This run uses the ASAP7 PDK with modified .lib files. The gates' delay, capacitance and power values were changed, so the results differ from those of the original ASAP7. The other PDK files (.lef, .gds, wire RC) are unchanged.

`config.mk`:
```
export PLATFORM = asap7
export DESIGN_NAME = instruction_loader
export DESIGN_NICKNAME = d
export VERILOG_FILES = /design/src/rtl/instruction_loader.sv
export SDC_FILE = /design/constraint.sdc
export NUM_CORES = 1
export LEC_CHECK = 0
export BUFFER_PORTS_ARGS = -buffer_cell BUFx2_ASAP7_75t_R
export CORE_ASPECT_RATIO = 0.9
export CORE_MARGIN = 1.2
export CORE_UTILIZATION = 50
export CORNER = TC
export DETAILED_ROUTE_END_ITERATION = 10
export GPL_TIMING_DRIVEN = 0
export MAX_ROUTING_LAYER = M5
export PLACE_DENSITY = 0.8
export SYNTH_ARGS = -nofsm -noshare
export SYNTH_HDL_FRONTEND = slang
export SYNTH_SLANG_ARGS = --single-unit
export TC_NLDM_LIB_FILES = /design/modified/asap7sc7p5t_AO_RVT_TT_nldm_211120.lib /design/modified/asap7sc7p5t_INVBUF_RVT_TT_nldm_220122.lib /design/modified/asap7sc7p5t_OA_RVT_TT_nldm_211120.lib /design/modified/asap7sc7p5t_SIMPLE_RVT_TT_nldm_211120.lib /design/modified/asap7sc7p5t_SEQ_RVT_TT_nldm_220123.lib
```
`constraint.sdc`:
```
# times in ps, capacitances in fF
create_clock -name clk -period 350 [get_ports clk]
set_input_delay 35 -clock clk [delete_from_list [all_inputs] [get_ports clk]]
set_output_delay 35 -clock clk [all_outputs]
set_load 2 [all_outputs]
```
`src/rtl/instruction_loader.sv`:
```
// Byte-stream program loader: pairs bytes into instruction words, writes them to
// consecutive instruction-memory addresses, zero-fills the rest, then releases the CPU.
`timescale 1ns/1ps
module instruction_loader #(
   parameter int INSTRUCTION_WIDTH = 10,
   parameter int ADDR_BITS         = 6
) (
   input  logic                         clk,
   input  logic                         rst,
   input  logic                         start,
   input  logic                         in_valid,
   input  logic [7:0]                   in_data,
   output logic                         in_ready,
   output logic                         mem_we,
   output logic [ADDR_BITS-1:0]         mem_addr,
   output logic [INSTRUCTION_WIDTH-1:0] mem_wdata,
   output logic                         cpu_hold,
   output logic                         busy,
   output logic                         done,
   output logic [ADDR_BITS:0]           count
);

   localparam logic [2:0] S_IDLE   = 3'd0;
   localparam logic [2:0] S_GET_HI = 3'd1;
   localparam logic [2:0] S_GET_LO = 3'd2;
   localparam logic [2:0] S_WRITE  = 3'd3;
   localparam logic [2:0] S_FILL   = 3'd4;
   localparam logic [2:0] S_DONE   = 3'd5;

   logic [2:0]                   state;
   logic [ADDR_BITS-1:0]         ptr;
   logic [ADDR_BITS:0]           cnt;
   logic [INSTRUCTION_WIDTH-9:0] hi_bits;
   logic [7:0]                   lo_bits;
   logic                         accept;
   logic                         last;

   assign accept = in_valid && in_ready;
   assign last   = &ptr;

   always_ff @(posedge clk) begin
      if (rst) begin
         state <= S_IDLE;
         ptr   <= '0;
         cnt   <= '0;
      end else begin
         case (state)
            S_IDLE, S_DONE: begin
               if (start) begin
                  state <= S_GET_HI;
                  ptr   <= '0;
                  cnt   <= '0;
               end
            end
            S_GET_HI: begin
               if (accept) state <= in_data[7] ? S_FILL : S_GET_LO;
            end
            S_GET_LO: begin
               if (accept) state <= S_WRITE;
            end
            S_WRITE: begin
               cnt <= cnt + 1'b1;
               // The pointer never wraps: the last address finishes the load directly.
               if (last) begin
                  state <= S_DONE;
               end else begin
                  ptr   <= ptr + 1'b1;
                  state <= S_GET_HI;
               end
            end
            S_FILL: begin
               if (last) begin
                  state <= S_DONE;
               end else begin
                  ptr <= ptr + 1'b1;
               end
            end
            default: state <= S_IDLE;
         endcase
      end
   end

   // Word assembly registers carry data only; stale contents are never written
   // because a write requires passing through GET_LO again.
   always_ff @(posedge clk) begin
      if (state == S_GET_HI && accept) hi_bits <= in_data[INSTRUCTION_WIDTH-9:0];
      if (state == S_GET_LO && accept) lo_bits <= in_data;
   end

   assign in_ready  = (state == S_GET_HI) || (state == S_GET_LO);
   assign mem_we    = (state == S_WRITE) || (state == S_FILL);
   assign mem_addr  = ptr;
   assign mem_wdata = (state == S_WRITE) ? {hi_bits, lo_bits} : '0;
   assign cpu_hold  = (state != S_DONE);
   assign busy      = (state == S_GET_HI) || (state == S_GET_LO) ||
                      (state == S_WRITE)  || (state == S_FILL);
   assign done      = (state == S_DONE);
   assign count     = cnt;

endmodule
```
`asap7_excerpts/config.mk`:
```
# Some lines of asap7/config.mk
# The design's config.mk overrides what is set with ?=.
export DONT_USE_CELLS          = *x1p*_ASAP7* *xp*_ASAP7*
export DONT_USE_CELLS          += SDF* ICG*
export PLACE_DENSITY ?= 0.60
export MIN_ROUTING_LAYER       ?= M2
export MIN_CLK_ROUTING_LAYER   ?= M4
export MAX_ROUTING_LAYER       ?= M7
```
`asap7_excerpts/tech.lef`:
```
# Some lines of asap7/lef/asap7_tech_1x_201209.lef
LAYER M1
  TYPE ROUTING ;
  DIRECTION VERTICAL ;
  PITCH 0.036 ;
  WIDTH 0.018 ;
END M1
LAYER M2
  TYPE ROUTING ;
  DIRECTION HORIZONTAL ;
  WIDTH 0.018 ;
  PITCH 0.045 0.036 ;
END M2
LAYER M3
  TYPE ROUTING ;
  DIRECTION VERTICAL ;
  PITCH 0.036 ;
  WIDTH 0.018 ;
END M3
LAYER M4
  TYPE ROUTING ;
  DIRECTION HORIZONTAL ;
  PITCH 0.048 ;
  WIDTH 0.024 ;
END M4
LAYER M5
  TYPE ROUTING ;
  DIRECTION VERTICAL ;
  PITCH 0.048 ;
  WIDTH 0.024 ;
END M5
LAYER M6
  TYPE ROUTING ;
  DIRECTION HORIZONTAL ;
  PITCH 0.064 ;
  WIDTH 0.032 ;
END M6
LAYER M7
  TYPE ROUTING ;
  DIRECTION VERTICAL ;
  PITCH 0.064 ;
  WIDTH 0.032 ;
  TYPE ROUTING ;
  DIRECTION VERTICAL ;
END M7
# Some lines of asap7/lef/asap7sc7p5t_28_R_1x_220121a.lef
SITE asap7sc7p5t
  CLASS CORE ;
  SIZE 0.054 BY 0.270 ;
END asap7sc7p5t
```
`asap7_excerpts/setRC.tcl`:
```
# Some lines of asap7/setRC.tcl
# kohm/um and fF/um, for estimates until the routed wires are extracted.
set_layer_rc -layer M2 -resistance 4.62311E-02 -capacitance 1.84542E-01
set_layer_rc -layer M3 -resistance 3.63251E-02 -capacitance 1.53955E-01
set_layer_rc -layer M4 -resistance 2.03083E-02 -capacitance 1.89434E-01
set_layer_rc -layer M5 -resistance 1.93005E-02 -capacitance 1.71593E-01
set_layer_rc -layer M6 -resistance 1.18619E-02 -capacitance 1.76146E-01
set_layer_rc -layer M7 -resistance 1.25311E-02 -capacitance 1.47030E-01
set_wire_rc -signal -resistance 3.23151E-02 -capacitance 1.73323E-01
set_wire_rc -clock -resistance 5.13971E-02 -capacitance 1.44549E-01
```
`asap7_excerpts/modified/cells.lib`:
```
/* modified .lib (not the original values) */
/* Excerpt of the modified library that the flow read. It holds, for a selection of cell families,
   the type with the most instances after synthesis of run 1. It also covers part of the worst setup
   path after synthesis of run 1. Some of that path's arcs have their delay table, with only the
   index points near the path's slews and loads. Where several tables fit an arc's edges, the
   slowest sets its delay; tables that set no delay on this path are left out. The other tables are
   samples, cut to their first index points. All files have the units and conditions of the first.
   Everything else is left out. */
/* /design/modified/asap7sc7p5t_AO_RVT_TT_nldm_211120.lib (modified) */
library (asap7sc7p5t_AO_RVT_TT_nldm_211120) {
  delay_model : table_lookup;
  capacitive_load_unit (1,ff);
  leakage_power_unit : "1pW";
  time_unit : "1ps";
  voltage_unit : "1V";
  nom_voltage : 0.7;
  lu_table_template (delay_template_7x7_x1) {
    variable_1 : input_net_transition;
    variable_2 : total_output_net_capacitance;
  }
  power_lut_template (power_template_7x7_x1) {
    variable_1 : input_transition_time;
    variable_2 : total_output_net_capacitance;
  }
  cell (AO21x1_ASAP7_75t_R) {
    area : 0.08748;
    leakage_power () {
      value : 207.479;
    }
    pin (Y) {
      direction : output;
      function : "(A1 * A2) + (B)";
      max_capacitance : 46.08;
      internal_power () {
        related_pin : "B";
        when : "(!A1 * !A2)";
        rise_power (power_template_7x7_x1) {
          index_1 ("5, 10");
          index_2 ("0.72, 1.44");
          values ( \
            "0.0869219, 0.0904084", \
            "0.0833443, 0.0866338" \
          );
        }
      }
    }
    pin (A1) {
      direction : input;
      capacitance : 0.711712;
      rise_capacitance : 0.711712;
      fall_capacitance : 0.700773;
    }
    pin (A2) {
      direction : input;
      capacitance : 0.729626;
      rise_capacitance : 0.729626;
      fall_capacitance : 0.729101;
    }
    pin (B) {
      direction : input;
      capacitance : 0.730543;
      rise_capacitance : 0.722573;
      fall_capacitance : 0.730543;
    }
  }
  cell (AOI21x1_ASAP7_75t_R) {
    area : 0.11664;
    pin (Y) {
      direction : output;
      function : "(!A1 * !B) + (!A2 * !B)";
      max_capacitance : 23.04;
      timing () {
        related_pin : "A1";
        timing_sense : negative_unate;
        timing_type : combinational;
        cell_rise (delay_template_7x7_x1) {
          index_1 ("10, 20");
          index_2 ("0.36, 0.72");
          values ( \
            "6.44592, 7.48184", \
            "7.71956, 8.96662" \
          );
        }
      }
    }
    pin (A1) {
      direction : input;
      capacitance : 1.42403;
      rise_capacitance : 1.4065;
      fall_capacitance : 1.42403;
    }
    pin (A2) {
      direction : input;
      capacitance : 1.23301;
      rise_capacitance : 1.23301;
      fall_capacitance : 1.23196;
    }
    pin (B) {
      direction : input;
      capacitance : 1.45199;
      rise_capacitance : 1.45199;
      fall_capacitance : 1.44947;
    }
  }
}
/* /design/modified/asap7sc7p5t_INVBUF_RVT_TT_nldm_220122.lib (modified) */
library (asap7sc7p5t_INVBUF_RVT_TT_nldm_211120) {
  lu_table_template (delay_template_7x7_x1) {
    variable_1 : input_net_transition;
    variable_2 : total_output_net_capacitance;
  }
  cell (BUFx2_ASAP7_75t_R) {
    area : 0.0729;
    leakage_power () {
      value : 136.426;
    }
    pin (Y) {
      direction : output;
      function : "A";
      max_capacitance : 92.16;
    }
    pin (A) {
      direction : input;
      capacitance : 0.65182;
      rise_capacitance : 0.65182;
      fall_capacitance : 0.651761;
    }
  }
  cell (BUFx6f_ASAP7_75t_R) {
    area : 0.1458;
    pin (Y) {
      direction : output;
      function : "A";
      max_capacitance : 184.32;
      timing () {
        related_pin : "A";
        timing_sense : positive_unate;
        timing_type : combinational;
        cell_fall (delay_template_7x7_x1) {
          index_1 ("5, 10");
          index_2 ("5.76, 11.52");
          values ( \
            "18.4664, 22.3014", \
            "20.3349, 24.1777" \
          );
        }
      }
    }
    pin (A) {
      direction : input;
      capacitance : 1.4675;
      rise_capacitance : 1.46606;
      fall_capacitance : 1.4675;
    }
  }
  cell (INVx1_ASAP7_75t_R) {
    area : 0.04374;
    leakage_power () {
      value : 79.8077;
    }
    pin (Y) {
      direction : output;
      function : "!A";
      max_capacitance : 46.08;
      timing () {
        related_pin : "A";
        timing_sense : negative_unate;
        timing_type : combinational;
        cell_rise (delay_template_7x7_x1) {
          index_1 ("5, 10");
          index_2 ("0.72, 1.44");
          values ( \
            "6.63086, 9.4476", \
            "8.35139, 11.1513" \
          );
        }
      }
    }
    pin (A) {
      direction : input;
      capacitance : 0.756312;
      rise_capacitance : 0.756312;
      fall_capacitance : 0.755969;
    }
  }
}
/* /design/modified/asap7sc7p5t_OA_RVT_TT_nldm_211120.lib (modified) */
library (asap7sc7p5t_OA_RVT_TT_nldm_211120) {
  lu_table_template (delay_template_7x7_x1) {
    variable_1 : input_net_transition;
    variable_2 : total_output_net_capacitance;
  }
  cell (OA21x2_ASAP7_75t_R) {
    area : 0.10206;
    pin (Y) {
      direction : output;
      function : "(A1 * B) + (A2 * B)";
      max_capacitance : 92.16;
      timing () {
        related_pin : "B";
        timing_sense : positive_unate;
        timing_type : combinational;
        when : "(A1 * !A2)";
        cell_fall (delay_template_7x7_x1) {
          index_1 ("20, 40");
          index_2 ("1.44, 2.88, 5.76");
          values ( \
            "14.4999, 16.4401, 19.8024", \
            "18.4564, 20.4704, 23.8922" \
          );
        }
      }
    }
    pin (A1) {
      direction : input;
      capacitance : 0.538043;
      rise_capacitance : 0.530731;
      fall_capacitance : 0.538043;
    }
    pin (A2) {
      direction : input;
      capacitance : 0.567344;
      rise_capacitance : 0.566406;
      fall_capacitance : 0.567344;
    }
    pin (B) {
      direction : input;
      capacitance : 0.555474;
      rise_capacitance : 0.555474;
      fall_capacitance : 0.548158;
    }
  }
  cell (OAI21x1_ASAP7_75t_R) {
    area : 0.11664;
    leakage_power () {
      value : 155.494;
    }
    pin (Y) {
      direction : output;
      function : "(!A1 * !A2) + (!B)";
      max_capacitance : 46.08;
    }
    pin (A1) {
      direction : input;
      capacitance : 1.07903;
      rise_capacitance : 1.07903;
      fall_capacitance : 1.06414;
    }
    pin (A2) {
      direction : input;
      capacitance : 0.923922;
      rise_capacitance : 0.923922;
      fall_capacitance : 0.923849;
    }
    pin (B) {
      direction : input;
      capacitance : 1.21317;
      rise_capacitance : 1.21109;
      fall_capacitance : 1.21317;
    }
  }
}
/* /design/modified/asap7sc7p5t_SIMPLE_RVT_TT_nldm_211120.lib (modified) */
library (asap7sc7p5t_SIMPLE_RVT_TT_nldm_211120) {
  lu_table_template (delay_template_7x7_x1) {
    variable_1 : input_net_transition;
    variable_2 : total_output_net_capacitance;
  }
  power_lut_template (power_template_7x7_x1) {
    variable_1 : input_transition_time;
    variable_2 : total_output_net_capacitance;
  }
  cell (AND3x1_ASAP7_75t_R) {
    area : 0.08748;
    leakage_power () {
      value : 123.935;
    }
    pin (Y) {
      direction : output;
      function : "(A * B * C)";
      max_capacitance : 46.08;
      timing () {
        related_pin : "A";
        timing_sense : positive_unate;
        timing_type : combinational;
        cell_rise (delay_template_7x7_x1) {
          index_1 ("5, 10");
          index_2 ("0.72, 1.44, 2.88");
          values ( \
            "20.1509, 23.6308, 29.5819", \
            "21.3431, 24.8664, 30.7492" \
          );
        }
      }
    }
    pin (A) {
      direction : input;
      capacitance : 0.672321;
      rise_capacitance : 0.671576;
      fall_capacitance : 0.672321;
    }
    pin (B) {
      direction : input;
      capacitance : 0.630437;
      rise_capacitance : 0.630437;
      fall_capacitance : 0.616855;
    }
    pin (C) {
      direction : input;
      capacitance : 0.629611;
      rise_capacitance : 0.629611;
      fall_capacitance : 0.614776;
    }
  }
  cell (NAND2x1_ASAP7_75t_R) {
    area : 0.08748;
    leakage_power () {
      value : 111.307;
    }
    pin (Y) {
      direction : output;
      function : "(!A) + (!B)";
      max_capacitance : 46.08;
      timing () {
        related_pin : "A";
        timing_sense : negative_unate;
        timing_type : combinational;
        cell_rise (delay_template_7x7_x1) {
          index_1 ("5, 10, 20");
          index_2 ("0.72, 1.44");
          values ( \
            "10.2733, 13.2079", \
            "11.9716, 15.0025", \
            "15.5932, 18.567" \
          );
        }
      }
    }
    pin (A) {
      direction : input;
      capacitance : 1.12881;
      rise_capacitance : 1.12881;
      fall_capacitance : 1.08753;
    }
    pin (B) {
      direction : input;
      capacitance : 1.12898;
      rise_capacitance : 1.12728;
      fall_capacitance : 1.12898;
    }
  }
  cell (NOR2x1_ASAP7_75t_R) {
    area : 0.08748;
    leakage_power () {
      value : 128.018;
    }
    pin (Y) {
      direction : output;
      function : "(!A * !B)";
      max_capacitance : 46.08;
      timing () {
        related_pin : "A";
        timing_sense : negative_unate;
        timing_type : combinational;
        cell_rise (delay_template_7x7_x1) {
          index_1 ("5, 10, 20");
          index_2 ("0.72, 1.44, 2.88");
          values ( \
            "6.2674, 8.16202, 11.8945", \
            "7.28277, 9.19235, 12.9442", \
            "8.89489, 11.0198, 14.7917" \
          );
        }
      }
      internal_power () {
        related_pin : "B";
        rise_power (power_template_7x7_x1) {
          index_1 ("5, 10");
          index_2 ("0.72, 1.44, 2.88");
          values ( \
            "0.182465, 0.186041, 0.18861", \
            "0.17668, 0.182182, 0.183709" \
          );
        }
      }
    }
    pin (A) {
      direction : input;
      capacitance : 1.39189;
      rise_capacitance : 1.3396;
      fall_capacitance : 1.39189;
    }
    pin (B) {
      direction : input;
      capacitance : 1.41388;
      rise_capacitance : 1.41388;
      fall_capacitance : 1.41045;
    }
  }
  cell (OR3x1_ASAP7_75t_R) {
    area : 0.08748;
    leakage_power () {
      value : 167.937;
    }
    pin (Y) {
      direction : output;
      function : "(A) + (B) + (C)";
      max_capacitance : 46.08;
      timing () {
        related_pin : "B";
        timing_sense : positive_unate;
        timing_type : combinational;
        cell_fall (delay_template_7x7_x1) {
          index_1 ("10, 20, 40");
          index_2 ("0.72, 1.44");
          values ( \
            "28.2849, 31.8346", \
            "30.6564, 34.2077", \
            "35.0919, 38.6864" \
          );
        }
      }
    }
    pin (A) {
      direction : input;
      capacitance : 0.561934;
      rise_capacitance : 0.561934;
      fall_capacitance : 0.559941;
    }
    pin (B) {
      direction : input;
      capacitance : 0.525409;
      rise_capacitance : 0.514656;
      fall_capacitance : 0.525409;
    }
    pin (C) {
      direction : input;
      capacitance : 0.525681;
      rise_capacitance : 0.513924;
      fall_capacitance : 0.525681;
    }
  }
  cell (OR3x2_ASAP7_75t_R) {
    area : 0.10206;
    pin (Y) {
      direction : output;
      function : "(A) + (B) + (C)";
      max_capacitance : 92.16;
      timing () {
        related_pin : "A";
        timing_sense : positive_unate;
        timing_type : combinational;
        cell_fall (delay_template_7x7_x1) {
          index_1 ("40, 80");
          index_2 ("2.88, 5.76, 11.52");
          values ( \
            "46.1346, 52.6825, 63.6079", \
            "56.1688, 62.8991, 74.0461" \
          );
        }
      }
    }
    pin (A) {
      direction : input;
      capacitance : 0.561887;
      rise_capacitance : 0.561887;
      fall_capacitance : 0.561181;
    }
    pin (B) {
      direction : input;
      capacitance : 0.523556;
      rise_capacitance : 0.512754;
      fall_capacitance : 0.523556;
    }
    pin (C) {
      direction : input;
      capacitance : 0.551447;
      rise_capacitance : 0.54045;
      fall_capacitance : 0.551447;
    }
  }
  cell (OR4x1_ASAP7_75t_R) {
    area : 0.10206;
    pin (Y) {
      direction : output;
      function : "(A) + (B) + (C) + (D)";
      max_capacitance : 46.08;
      timing () {
        related_pin : "D";
        timing_sense : positive_unate;
        timing_type : combinational;
        cell_fall (delay_template_7x7_x1) {
          index_1 ("10, 20, 40, 80");
          index_2 ("2.88, 5.76, 11.52");
          values ( \
            "47.8573, 58.7991, 78.308", \
            "49.723, 60.6579, 80.1702", \
            "53.0563, 63.9878, 83.4951", \
            "58.2878, 69.3979, 89.0797" \
          );
        }
      }
    }
    pin (A) {
      direction : input;
      capacitance : 0.566366;
      rise_capacitance : 0.566366;
      fall_capacitance : 0.562873;
    }
    pin (B) {
      direction : input;
      capacitance : 0.524262;
      rise_capacitance : 0.51402;
      fall_capacitance : 0.524262;
    }
    pin (C) {
      direction : input;
      capacitance : 0.520388;
      rise_capacitance : 0.510178;
      fall_capacitance : 0.520388;
    }
    pin (D) {
      direction : input;
      capacitance : 0.53887;
      rise_capacitance : 0.527052;
      fall_capacitance : 0.53887;
    }
  }
  cell (XNOR2x2_ASAP7_75t_R) {
    area : 0.16038;
    leakage_power () {
      value : 314.594;
    }
    pin (Y) {
      direction : output;
      function : "(A * B) + (!A * !B)";
      max_capacitance : 92.16;
      timing () {
        related_pin : "A";
        timing_sense : positive_unate;
        timing_type : combinational;
        when : "B";
        cell_rise (delay_template_7x7_x1) {
          index_1 ("5, 10, 20");
          index_2 ("1.44, 2.88, 5.76");
          values ( \
            "14.7471, 17.2359, 21.5099", \
            "15.5247, 18.0131, 22.288", \
            "17.0386, 19.5188, 23.7778" \
          );
        }
      }
    }
    pin (A) {
      direction : input;
      capacitance : 1.3909;
      rise_capacitance : 1.3848;
      fall_capacitance : 1.3909;
    }
    pin (B) {
      direction : input;
      capacitance : 1.3447;
      rise_capacitance : 1.3447;
      fall_capacitance : 1.19515;
    }
  }
}
/* /design/modified/asap7sc7p5t_SEQ_RVT_TT_nldm_220123.lib (modified) */
library (asap7sc7p5t_SEQ_RVT_TT_nldm_220123) {
  lu_table_template (delay_template_7x7) {
    variable_1 : input_net_transition;
    variable_2 : total_output_net_capacitance;
  }
  power_lut_template (passive_power_template_7x1) {
    variable_1 : input_transition_time;
  }
  cell (DFFHQNx1_ASAP7_75t_R) {
    area : 0.2916;
    leakage_power () {
      value : 248.116;
    }
    pin (QN) {
      direction : output;
      function : "IQN";
      max_capacitance : 46.08;
      timing () {
        related_pin : "CLK";
        timing_sense : non_unate;
        timing_type : rising_edge;
        cell_fall (delay_template_7x7) {
          index_1 ("5, 10");
          index_2 ("1.44, 2.88, 5.76");
          values ( \
            "52.148, 60.7132, 73.5123", \
            "53.9375, 62.5036, 75.3031" \
          );
        }
      }
    }
    pin (CLK) {
      direction : input;
      capacitance : 0.579178;
      rise_capacitance : 0.57885;
      fall_capacitance : 0.579178;
      internal_power () {
        when : "(!D * !QN)";
        fall_power (passive_power_template_7x1) {
          index_1 ("5, 10, 20");
          values ( \
            "0.418901, 0.416396, 0.412089" \
          );
        }
      }
    }
    pin (D) {
      direction : input;
      capacitance : 0.681763;
      rise_capacitance : 0.681763;
      fall_capacitance : 0.677961;
    }
    ff (IQN,IQNN) {
      clocked_on : "CLK";
      next_state : "!D";
    }
  }
}
```
(results with the modified .lib)
## Cells and area after synthesis of run 1, for the excerpt's cell types

Instances and area:

| library cell | count | area (sq um) |
|---|---|---|
| NOR2x1 | 29 | 2.537 |
| DFFHQNx1 | 26 | 7.582 |
| INVx1 | 24 | 1.050 |
| AO21x1 | 20 | 1.750 |
| NAND2x1 | 9 | 0.787 |
| AND3x1 | 7 | 0.612 |
| OR3x1 | 7 | 0.612 |
| BUFx2 | 7 | 0.510 |
| OAI21x1 | 6 | 0.700 |
| OR4x1 | 6 | 0.612 |
| AOI21x1 | 4 | 0.467 |
| OA21x2 | 4 | 0.408 |
| XNOR2x2 | 2 | 0.321 |
| BUFx6f | 2 | 0.292 |
| OR3x2 | 1 | 0.102 |
| types not in the excerpt (14) | 24 | 2.683 |
| total | 178 | 21.024 |

## Slew, load and delay along the worst setup path after synthesis of run 1

OpenSTA, ideal clock, no wires.

- Kind: reg-to-reg
- Clock arrival at the launching flip-flop: 0.0 ps

Arc by arc:

| library cell | arc | edge in and out | slew at the input (ps) | fanout | output load (fF) | arc delay (ps) | output arrival (ps) |
|---|---|---|---|---|---|---|---|
| DFFHQNx1 | CLK -> QN | rise -> fall | 0.0 | 6 | 4.07 | 64.2 | 64.2 |
| OR3x2 | A -> Y | fall -> fall | 43.7 | 6 | 4.15 | 50.0 | 114.2 |
| OR4x1 | D -> Y | fall -> fall | 23.9 | 3 | 2.88 | 50.4 | 164.5 |
| OA21x2 | B -> Y | fall -> fall | 28.6 | 1 | 1.47 | 16.2 | 180.8 |
| BUFx6f | A -> Y | fall -> fall | 7.7 | 10 | 8.23 | 21.1 | 201.9 |
| OR3x1 | B -> Y | fall -> fall | 14.3 | 1 | 1.42 | 32.8 | 234.7 |
| AOI21x1 | A1 -> Y | fall -> rise | 17.2 | 1 | 0.68 | 8.4 | 243.1 |

- Arrival time: 243.1 ps
- Data required time: 328.5 ps
- Path slack: 85.3 ps

(results with the modified .lib)
==> reports/metrics.json, run 1 <==
{
  "status": "finished, final reports clean",
  "maxCapViolations": 0,
  "design.final.nets": 240,
  "worst_r2r_endpoint": "mem_addr[0]",
  "setup.reg_to_reg.worst_slack_ps": 69,
  "synth_fp_nets": 190,
  "synth.ff_latch_count": 26,
  "timing_hold_violations_final": 0,
  "max-vdd-ir-drop_mv": 4.03,
  "crit_path_start_kind": "flop",
  "initialDrtViolationCount": 54,
  "setup_viol": 0,
  "synth.avg_cell_area_sq_um": 0.118,
  "min-delay-start": "in_data[2]",
  "synth.yosys.seq_area_share_pct": 36.1,
  "worst_min_delay_path_class": "in -> reg",
  "firstDrtPassIters": 3,
  "synthesized_area_sq_um": 21.0,
  "critical_path_fanouts_max": 10,
  "highest_achievable_clock_rate_ghz": 3.14,
  "vias_in_the_first_global_route": 1476,
  "crit_required_ps": 315,
  "most-common-layout-cells": "BUFx2, NOR2x1, DFFHQNx1",
  "dpl.hpwl_um": 290,
  "critPathCapture": "mem_we",
  "dp.cells": 260,
  "start_util_pct": 52.4,
  "io_buffers": 38,
  "worstPathArrival_ps": 284,
  "hold_depth": 3,
  "timing.final.crit_period_ps": 319,
  "crit-reg2reg-launch": "mem_addr[0]",
  "cts-root-to-sink-buffers": 2,
  "globalplace.congestion": 0.582,
  "die_x_um": 9.24,
  "core_area_sq_um": 40.1,
  "min_period_over_period_pct": 91.1,
  "tritoncts.num_buffers": 3,
  "routed_via_density": 6.07,
  "worstMarginPinSlew_ps": 74.6,
  "boundaryPins": 40,
  "most_common_cell_after_layout_fill_and_taps_aside": "BUFx2",
  "post_synth_inst_count": 178,
  "syn2layout_area_growth_pct": 22.7,
  "clk_transition_reported_paths_ps": 48,
  "n_antenna_cell": 0,
  "clock_tree_from_tritoncts": "built",
  "grt_max_degree": 14,
  "floorplan.die_area_sq_um": 79.0,
  "global_route_wire_length_before_repair_um": 627,
  "all_layer_gr_usage_pct": 7.60,
  "unique_cell_type_count_in_the_yosys_netlist": 29,
  "fraction_of_final_layout_cells_sized_beyond_drive_strength_1_pct": 34.5,
  "yosysWarnings": 1,
  "leakage_nw": 29.1,
  "vias": 1638,
  "sum_neg_setup_slack_ps": 0,
  "post-route-drc-count": 0,
  "insertion_delay_ps": 54,
  "report.final.slew_viol_count": 0,
  "wl_per_cell_um": 1.37,
  "cts_sinks": 26,
  "finalWirelength_um": 370,
  "worstSetupStartpoint": "state[0]",
  "timing.reg2reg.worst_path_depth": 6,
  "grt_setup_unrepaired": "no",
  "timing.hold.ws_ps": 4.08,
  "timing.clock.skew_ps": 5.60,
  "timing.critical_path.to_type": "output pin",
  "root_buffer": "BUFx2",
  "rows": 22,
  "cts_max_level": 1,
  "finish.cell_count_without_fillers": 270,
  "timing.max_slew.rel_slack_pct": 76.7,
  "die_height_um": 8.55,
  "ant_nets": 0,
  "pwr_density_cell_nw_per_um2": 12700,
  "grt.overflow.total": 0,
  "criticalPathCategory": "reg -> out"
}
how the worst min path moves through the flow:
| stage | end |
|---|---|
| 6_report | lo_bits[2] |
| 3_3_place_gp | lo_bits[2] |
| 2_1_floorplan | hi_bits[0] |
| 4_1_cts | lo_bits[2] |
| 5_1_grt | lo_bits[5] |
| 3_5_place_dp | lo_bits[5] |
registers in the layout, indices dropped and copies added (netlist names):
signal	flops
hi_bits	2
count	7
mem_addr	6
lo_bits	8
state	3
Yosys cell counts:
| cell | count | area, sq um |
|---|---|---|
| AND3x1 | 7 | 0.612 |
| OR4x1 | 6 | 0.612 |
| AO22x1 | 1 | 0.131 |
| NOR2x1 | 29 | 2.54 |
| XOR2x2 | 1 | 0.160 |
| OR2x2 | 1 | 0.0875 |
| AND2x2 | 4 | 0.350 |
| BUFx6f | 2 | 0.292 |
| DFFHQNx1 | 26 | 7.58 |
| OA21x2 | 4 | 0.408 |
| OR5x1 | 1 | 0.117 |
| OA211x2 | 3 | 0.350 |
| AOI21x1 | 4 | 0.467 |
| OAI21x1 | 6 | 0.700 |
| AO221x1 | 1 | 0.146 |
| OR3x2 | 1 | 0.102 |
| XNOR2x2 | 2 | 0.321 |
| INVx1 | 24 | 1.05 |
| AO32x1 | 3 | 0.350 |
| AOI211x1 | 1 | 0.175 |
| BUFx2 | 7 | 0.510 |
| OR3x1 | 7 | 0.612 |
| AO21x1 | 20 | 1.75 |
| BUFx3 | 2 | 0.175 |
| AND4x1 | 3 | 0.306 |
| OA22x2 | 1 | 0.146 |
| INVx4 | 1 | 0.0875 |
| NAND2x1 | 9 | 0.787 |
| AO21x2 | 1 | 0.102 |
cell families after synthesis:
logic type                Yosys count  synth area share (%)
buffers and inverters              36                  10.1
DFF                                26                  36.1
AOI/OAI and AO/OA                  45                  22.5
and+or+nand+nor                    68                  29.1
xor gates and xnor gates            3                  2.29
critical path, stage by stage (launching register included):
cell and delay, ps:
DFFHQNx1 61, BUFx3 32, INVx1 32, AND3x1 53
NOR2x1 17, INVx1 10, BUFx2 21
through the flow:
stage | util [%] | power [mW] | setup slack, ps | instance area [sq um]
finish | 64.4 | 0.328 | 31.3 | 25.8
global route | 64.4 | 0.342 | 16.9 | 25.8
CTS | 64.5 | 0.330 | 13.0 | 25.9
detailed placement | 62.5 | 0.297 | 73.6 | 25.1
global placement | 62.5 | 0.296 | 74.7 | 25.1
floorplan | - | 0.274 | 85.3 | 21.0
area by class of cell:
class                           instances  area, sq um
Fill cell                             220         14.3
Multi-Input combinational cell        116         11.3
Sequential cell                        26         7.58
Timing Repair Buffer                   46         3.35
Tap cell                               44         1.28
Inverter                               25         1.14
Buffer                                 10        0.904
Clock buffer                            3        0.219
layer usage:
metal	vias to the layer above	routed length, um	GRT usage (%)
M1	689	-	-
M2	830	164	13.9
M3	87	160	10.5
M4	32	23	1.52
M5	0	21	2.68
M6	0	0	-
M7	-	0	-
power by group:
part / internal [mW] / switching [mW]
Sequential: 0.0941 / 0.0246
Clock: 0.00560 / 0.0284
Combinational: 0.0722 / 0.103
Total: 0.172 / 0.156
repair_timing:
| action | in CTS | in global routing |
|---|---|---|
| endpoints found under the setup margin | 0 | 2 |
| setup buffers | 0 | 0 |
| hold buffers | 8 | 0 |
| endpoints found under the hold margin | 11 | 0 |
| resized for setup | 0 | 0 |
(Power assumes the default switching activity.)
==> run 2: changes to the inputs <==
==> constraint.sdc (replaced) <==
# times in ps, capacitances in fF
create_clock -name clk -period 350 [get_ports clk]
set_input_delay 17.5 -clock clk [delete_from_list [all_inputs] [get_ports clk]]
set_output_delay 17.5 -clock clk [all_outputs]
set_load 2 [all_outputs]
(results with the modified .lib)
==> reports/metrics.json, run 2 (synthesis gave the netlist of run 1 again) <==
{
  "routed-wl-m3_um": 173,
  "setup_viol": 0,
  "design.final.nets": 252,
  "firstDrtPassIters": 3,
  "min_period_over_period_pct": 91.3,
  "wl_per_cell_um": 1.37,
  "globalplace.congestion": 0.582,
  "syn2layout_area_growth_pct": 26.9,
  "timing_hold_violations_final": 0,
  "leakage_nw": 30.0,
  "tritoncts.num_buffers": 3,
  "final_design_area_no_fill_sq_um": 26.7,
  "routed_via_density": 5.98,
  "timing.final.crit_period_ps": 320,
  "power_after_layout_uw": 333,
  "all_layer_gr_usage_pct": 8.03,
  "timing.critical_path.to_type": "output pin",
  "critical_path_buf_inv_count": 5,
  "max-vdd-ir-drop_mv": 4.03,
  "clk_transition_reported_paths_ps": 48,
  "boundaryPins": 40,
  "timing.max_slew.rel_slack_pct": 75.6,
  "vias_in_the_first_global_route": 1556,
  "largest-register": "lo_bits",
  "post-cts-setup-buffers": 0,
  "grt.overflow.total": 0,
  "n_antenna_cell": 0,
  "clock_tree_from_tritoncts": "built",
  "die_x_um": 9.24,
  "sum_neg_setup_slack_ps": 0,
  "grt_max_degree": 14,
  "critical_path_fanouts_max": 10,
  "worst_min_delay_path_class": "in -> reg",
  "initialDrtViolationCount": 55,
  "report.final.slew_viol_count": 0,
  "status": "finished, final reports clean",
  "dpl.hpwl_um": 290,
  "insertion_delay_ps": 54,
  "cts-root-to-sink-buffers": 2,
  "crit_top_cell": "BUFx2",
  "cpPeakStageDelay_ps": 66,
  "worstPathArrival_ps": 302,
  "cpLargestDelayFamily": "buffers and inverters",
  "die_height_um": 8.55,
  "finalWirelength_um": 387,
  "maxCapViolations": 0,
  "max_reg_flops": 8,
  "pwr_density_cell_nw_per_um2": 12500,
  "highest_achievable_clock_rate_ghz": 3.13,
  "io_buffers": 38,
  "cts_sinks": 26,
  "rows": 22,
  "floorplan.die_area_sq_um": 79.0,
  "criticalPathCategory": "reg -> out",
  "root_buffer": "BUFx2",
  "ant_nets": 0,
  "global_route_wire_length_before_repair_um": 662,
  "finish.cell_count_without_fillers": 282,
  "most-common-layout-cells": "BUFx2, NOR2x1, DFFHQNx1",
  "timing.clock.skew_ps": 5.08,
  "vias": 1686,
  "n_fill_cell": 220,
  "most_common_cell_after_layout_fill_and_taps_aside": "BUFx2",
  "worstMarginPinSlew_ps": 78.0,
  "post-route-drc-count": 0,
  "placed_area_sq_um": 25.1,
  "path_cells": "BUFx6f, INVx4, OR3x1, BUFx3, BUFx2, NOR2x1, BUFx2",
  "post_cts_resized": 0,
  "cts_max_level": 1,
  "core_area_sq_um": 40.1,
  "routed.top_layer": "M5",
  "drt-m2-wl_um": 166,
  "slowest_stage": "DFFHQNx1",
  "route.m4.wl_um": 26,
  "grt_setup_unrepaired": "no",
  "fraction_of_final_layout_cells_sized_beyond_drive_strength_1_pct": 37.8,
  "crit_required_ps": 333,
  "dp.cells": 260,
  "crit_path_start_kind": "flop",
  "start_util_pct": 52.4
}
==> run 2: cell types whose count changed in the layout (fill, tap and decap cells not counted) <==
cell   before  now
BUFx2      55   67
==> run 2: metrics by stage <==
stage               worst slack (ps)  hold WS, ps  utilization, %
floorplan                       85.3         19.8               -
global placement                74.7         36.7            62.5
detailed placement              73.6         36.8            62.5
CTS                             30.5         3.19            66.5
global route                    16.4         1.43            66.5
finish                          30.3         3.30            66.5
==> run 2: layout make-up <==
type | instances | area (sq um) | share of cell area, %
well taps | 44 | 1.28 | 4.81
inverters | 25 | 1.14 | 4.26
plain buffers | 11 | 0.977 | 3.66
clock buffers | 3 | 0.219 | 0.820
flip-flops and latches | 26 | 7.58 | 28.4
multi-input cells | 116 | 11.3 | 42.5
repair buffers | 57 | 4.16 | 15.6
==> run 2: what timing repair did <==
action | CTS | global route
hold endpoints to repair | 13 | 0
hold buffers | 19 | 0
endpoints found under the setup margin | 0 | 0
==> run 2: metal layers <==
layer  GRT usage, %  up-vias
M7                -        -
M6                -        0
M5             2.68        0
M4             1.52       32
M3             11.4       94
M2             14.5      847
M1                -      713
==> run 2: worst register-to-register path, stage by stage, from the launching register on <==
cell      delay, ps
DFFHQNx1         83
OR3x2            54
OR4x1            54
OA21x2           18
BUFx6f           21
OR3x1            34
AOI21x1           9
==> run 2: path summary, 6_finish.rpt <==
| kind | depth (start not counted) | start | slack (ps) | to |
|---|---|---|---|---|
| worst min-delay path | 4 | in_data[2] | 3 | lo_bits[2] |
| worst max register to register | 6 | mem_addr[0] | 69 | mem_addr[0] |
| worst max-delay path | 7 | state[2] | 30 | mem_wdata[1] |
| worst min register to register | 1 | count[6] | 56 | count[6] |
==> run 2: power by group <==
| group | total (mW) | internal, mW | switching (mW) | leakage [nW] |
|---|---|---|---|---|
| logic | 0.180 | 0.0750 | 0.105 | 23.5 |
| registers | 0.119 | 0.0941 | 0.0247 | 6.27 |
| clock network | 0.0343 | 0.00560 | 0.0287 | 0.205 |
==> run 3: changes to the inputs <==
--- a/config.mk
+++ b/config.mk
@@ -6,7 +6,6 @@
 export NUM_CORES = 1
 export LEC_CHECK = 0
 export BUFFER_PORTS_ARGS = -buffer_cell BUFx2_ASAP7_75t_R
-export CORE_ASPECT_RATIO = 0.9
 export CORE_MARGIN = 1.2
 export CORE_UTILIZATION = 50
 export CORNER = TC
(results with the modified .lib)
==> reports/metrics.json, run 3 (synthesis gave the netlist of run 1 again) <==
{
  "root_buffer": "BUFx2",
  "slowest_stage": "DFFHQNx1",
  "crit_required_ps": 333,
  "global_route_layer_with_the_greatest_usage": "M2",
  "use_m3_pct": 12.2,
  "timing.critical_path.to_type": "output pin",
  "post-cts-setup-buffers": 0,
  "critPathCapture": "mem_wdata[5]",
  "firstDrtPassIters": 3,
  "cts-root-to-sink-buffers": 2,
  "most-common-layout-cells": "BUFx2, NOR2x1, DFFHQNx1",
  "start_util_pct": 52.7,
  "worstPathArrival_ps": 303,
  "grtUsagem2_pct": 15.4,
  "place_worst_setup_slack_ps": 72.8,
  "all_layer_gr_usage_pct": 8.52,
  "timing.reg2reg.worst_path_depth": 6,
  "vias_in_the_first_global_route": 1651,
  "report.final.slew_viol_count": 0,
  "cts_max_level": 1,
  "wl_per_cell_um": 1.37,
  "cpPeakStageDelay_ps": 67,
  "die_height_um": 8.88,
  "status": "finished, final reports clean",
  "die_x_um": 8.88,
  "grt_setup_unrepaired": "no",
  "finalWirelength_um": 393,
  "timing_hold_violations_final": 0,
  "maxCapViolations": 0,
  "grt_max_degree": 15,
  "tritoncts.num_buffers": 3,
  "dpl.hpwl_um": 294,
  "io_buffers": 38,
  "ant_nets": 0,
  "most_common_cell_after_layout_fill_and_taps_aside": "BUFx2",
  "timing.hold.ws_ps": 2.30,
  "min_period_over_period_pct": 91.5,
  "crit_path_start_kind": "flop",
  "design.final.nets": 254,
  "vias": 1678,
  "worstMarginPinSlew_ps": 74.9,
  "clock_tree_from_tritoncts": "built",
  "pwr_density_cell_nw_per_um2": 12500,
  "max_reg_flops": 8,
  "floorplan.die_area_sq_um": 78.9,
  "worst_min_delay_path_class": "in -> reg",
  "critical_path_fanouts_max": 10,
  "insertion_delay_ps": 56,
  "crit-reg2reg-launch": "mem_addr[0]",
  "highest_achievable_clock_rate_ghz": 3.12,
  "globalplace.congestion": 0.555,
  "global_route_wire_length_before_repair_um": 680,
  "sum_neg_setup_slack_ps": 0,
  "worst_r2r_endpoint": "mem_addr[0]",
  "initialDrtViolationCount": 38,
  "fraction_of_final_layout_cells_sized_beyond_drive_strength_1_pct": 38.6,
  "criticalPathCategory": "reg -> out",
  "timing.clock.skew_ps": 6.16,
  "clk_transition_reported_paths_ps": 53,
  "grt.overflow.total": 0,
  "n_antenna_cell": 0,
  "worstSetupStartpoint": "state[2]",
  "power_after_layout_uw": 337,
  "syn2layout_area_growth_pct": 28.4,
  "boundaryPins": 40,
  "routed_via_density": 5.85,
  "largest-register": "lo_bits",
  "setup.reg_to_reg.worst_slack_ps": 71,
  "crit_top_cell": "BUFx2",
  "max-vdd-ir-drop_mv": 5.05,
  "timing.final.crit_period_ps": 320,
  "core_area_sq_um": 39.9,
  "leakage_nw": 30.2,
  "final_critical_path_setup_slack_ps": 29.7,
  "rows": 23,
  "path_cells": "BUFx6f, INVx4, OR3x1, BUFx3, BUFx2, NOR2x1, BUFx2",
  "post-route-drc-count": 0,
  "timing.max_slew.rel_slack_pct": 76.6,
  "setup_viol": 0,
  "post-route-util_pct": 67.7,
  "cts_sinks": 26,
  "m4_usage_pct": 1.42
}
==> run 3: what timing repair did <==
item / 4_1_cts / 5_1_grt
resized for setup: 0 / 0
hold endpoints to repair: 13 / 2
hold buffers: 19 / 2
==> run 3: critical path: cells and delay by family (launching register included) <==
family        cells  cell delay [ps]
buf+inv           5              135
flops             1               67
simple gates      2               41
==> run 3: report_power, final <==
group	switching (mW)	internal [mW]
registers	0.0242	0.0941
clock network	0.0309	0.00876
logic	0.105	0.0743
==> run 3: cell type report <==
type / instances / area, sq um
Tap cell: 46 / 1.34
Fill cell: 223 / 12.9
Clock buffer: 4 / 0.335
Inverter: 25 / 1.14
Multi-Input combinational cell: 116 / 11.3
Buffer: 11 / 0.977
Timing Repair Buffer: 59 / 4.30
Sequential cell: 26 / 7.58
==> run 3: worst min-delay path by stage <==
| stage | startpoint | end | slack, ps | cells past startpoint |
|---|---|---|---|---|
| 3_5_place_dp | in_data[6] | lo_bits[6] | 37 | 2 |
| 6_report | in_data[4] | lo_bits[4] | 2 | 4 |
| 4_1_cts | in_data[6] | lo_bits[6] | 0.9 | 4 |
| 2_1_floorplan | in_data[0] | hi_bits[0] | 20 | 1 |
| 5_1_grt | in_data[4] | lo_bits[4] | 0.5 | 4 |
| 3_3_place_gp | in_data[4] | lo_bits[4] | 37 | 2 |
==> run 3: per-stage QoR <==
step,std cells,instance area [sq um]
4_1_cts,285,26.9
3_3_place_gp,262,25.1
5_1_grt,287,27.0
6_report,287,27.0
2_1_floorplan,178,21.0
3_5_place_dp,262,25.1
==> run 3: routing by layer <==
| layer | wire length (um) | share of wire [%] |
|---|---|---|
| M7 | 0 | 0 |
| M5 | 23 | 5.9 |
| M3 | 179 | 46 |
| M2 | 159 | 40 |
| M6 | 0 | 0 |
| M4 | 31 | 7.9 |
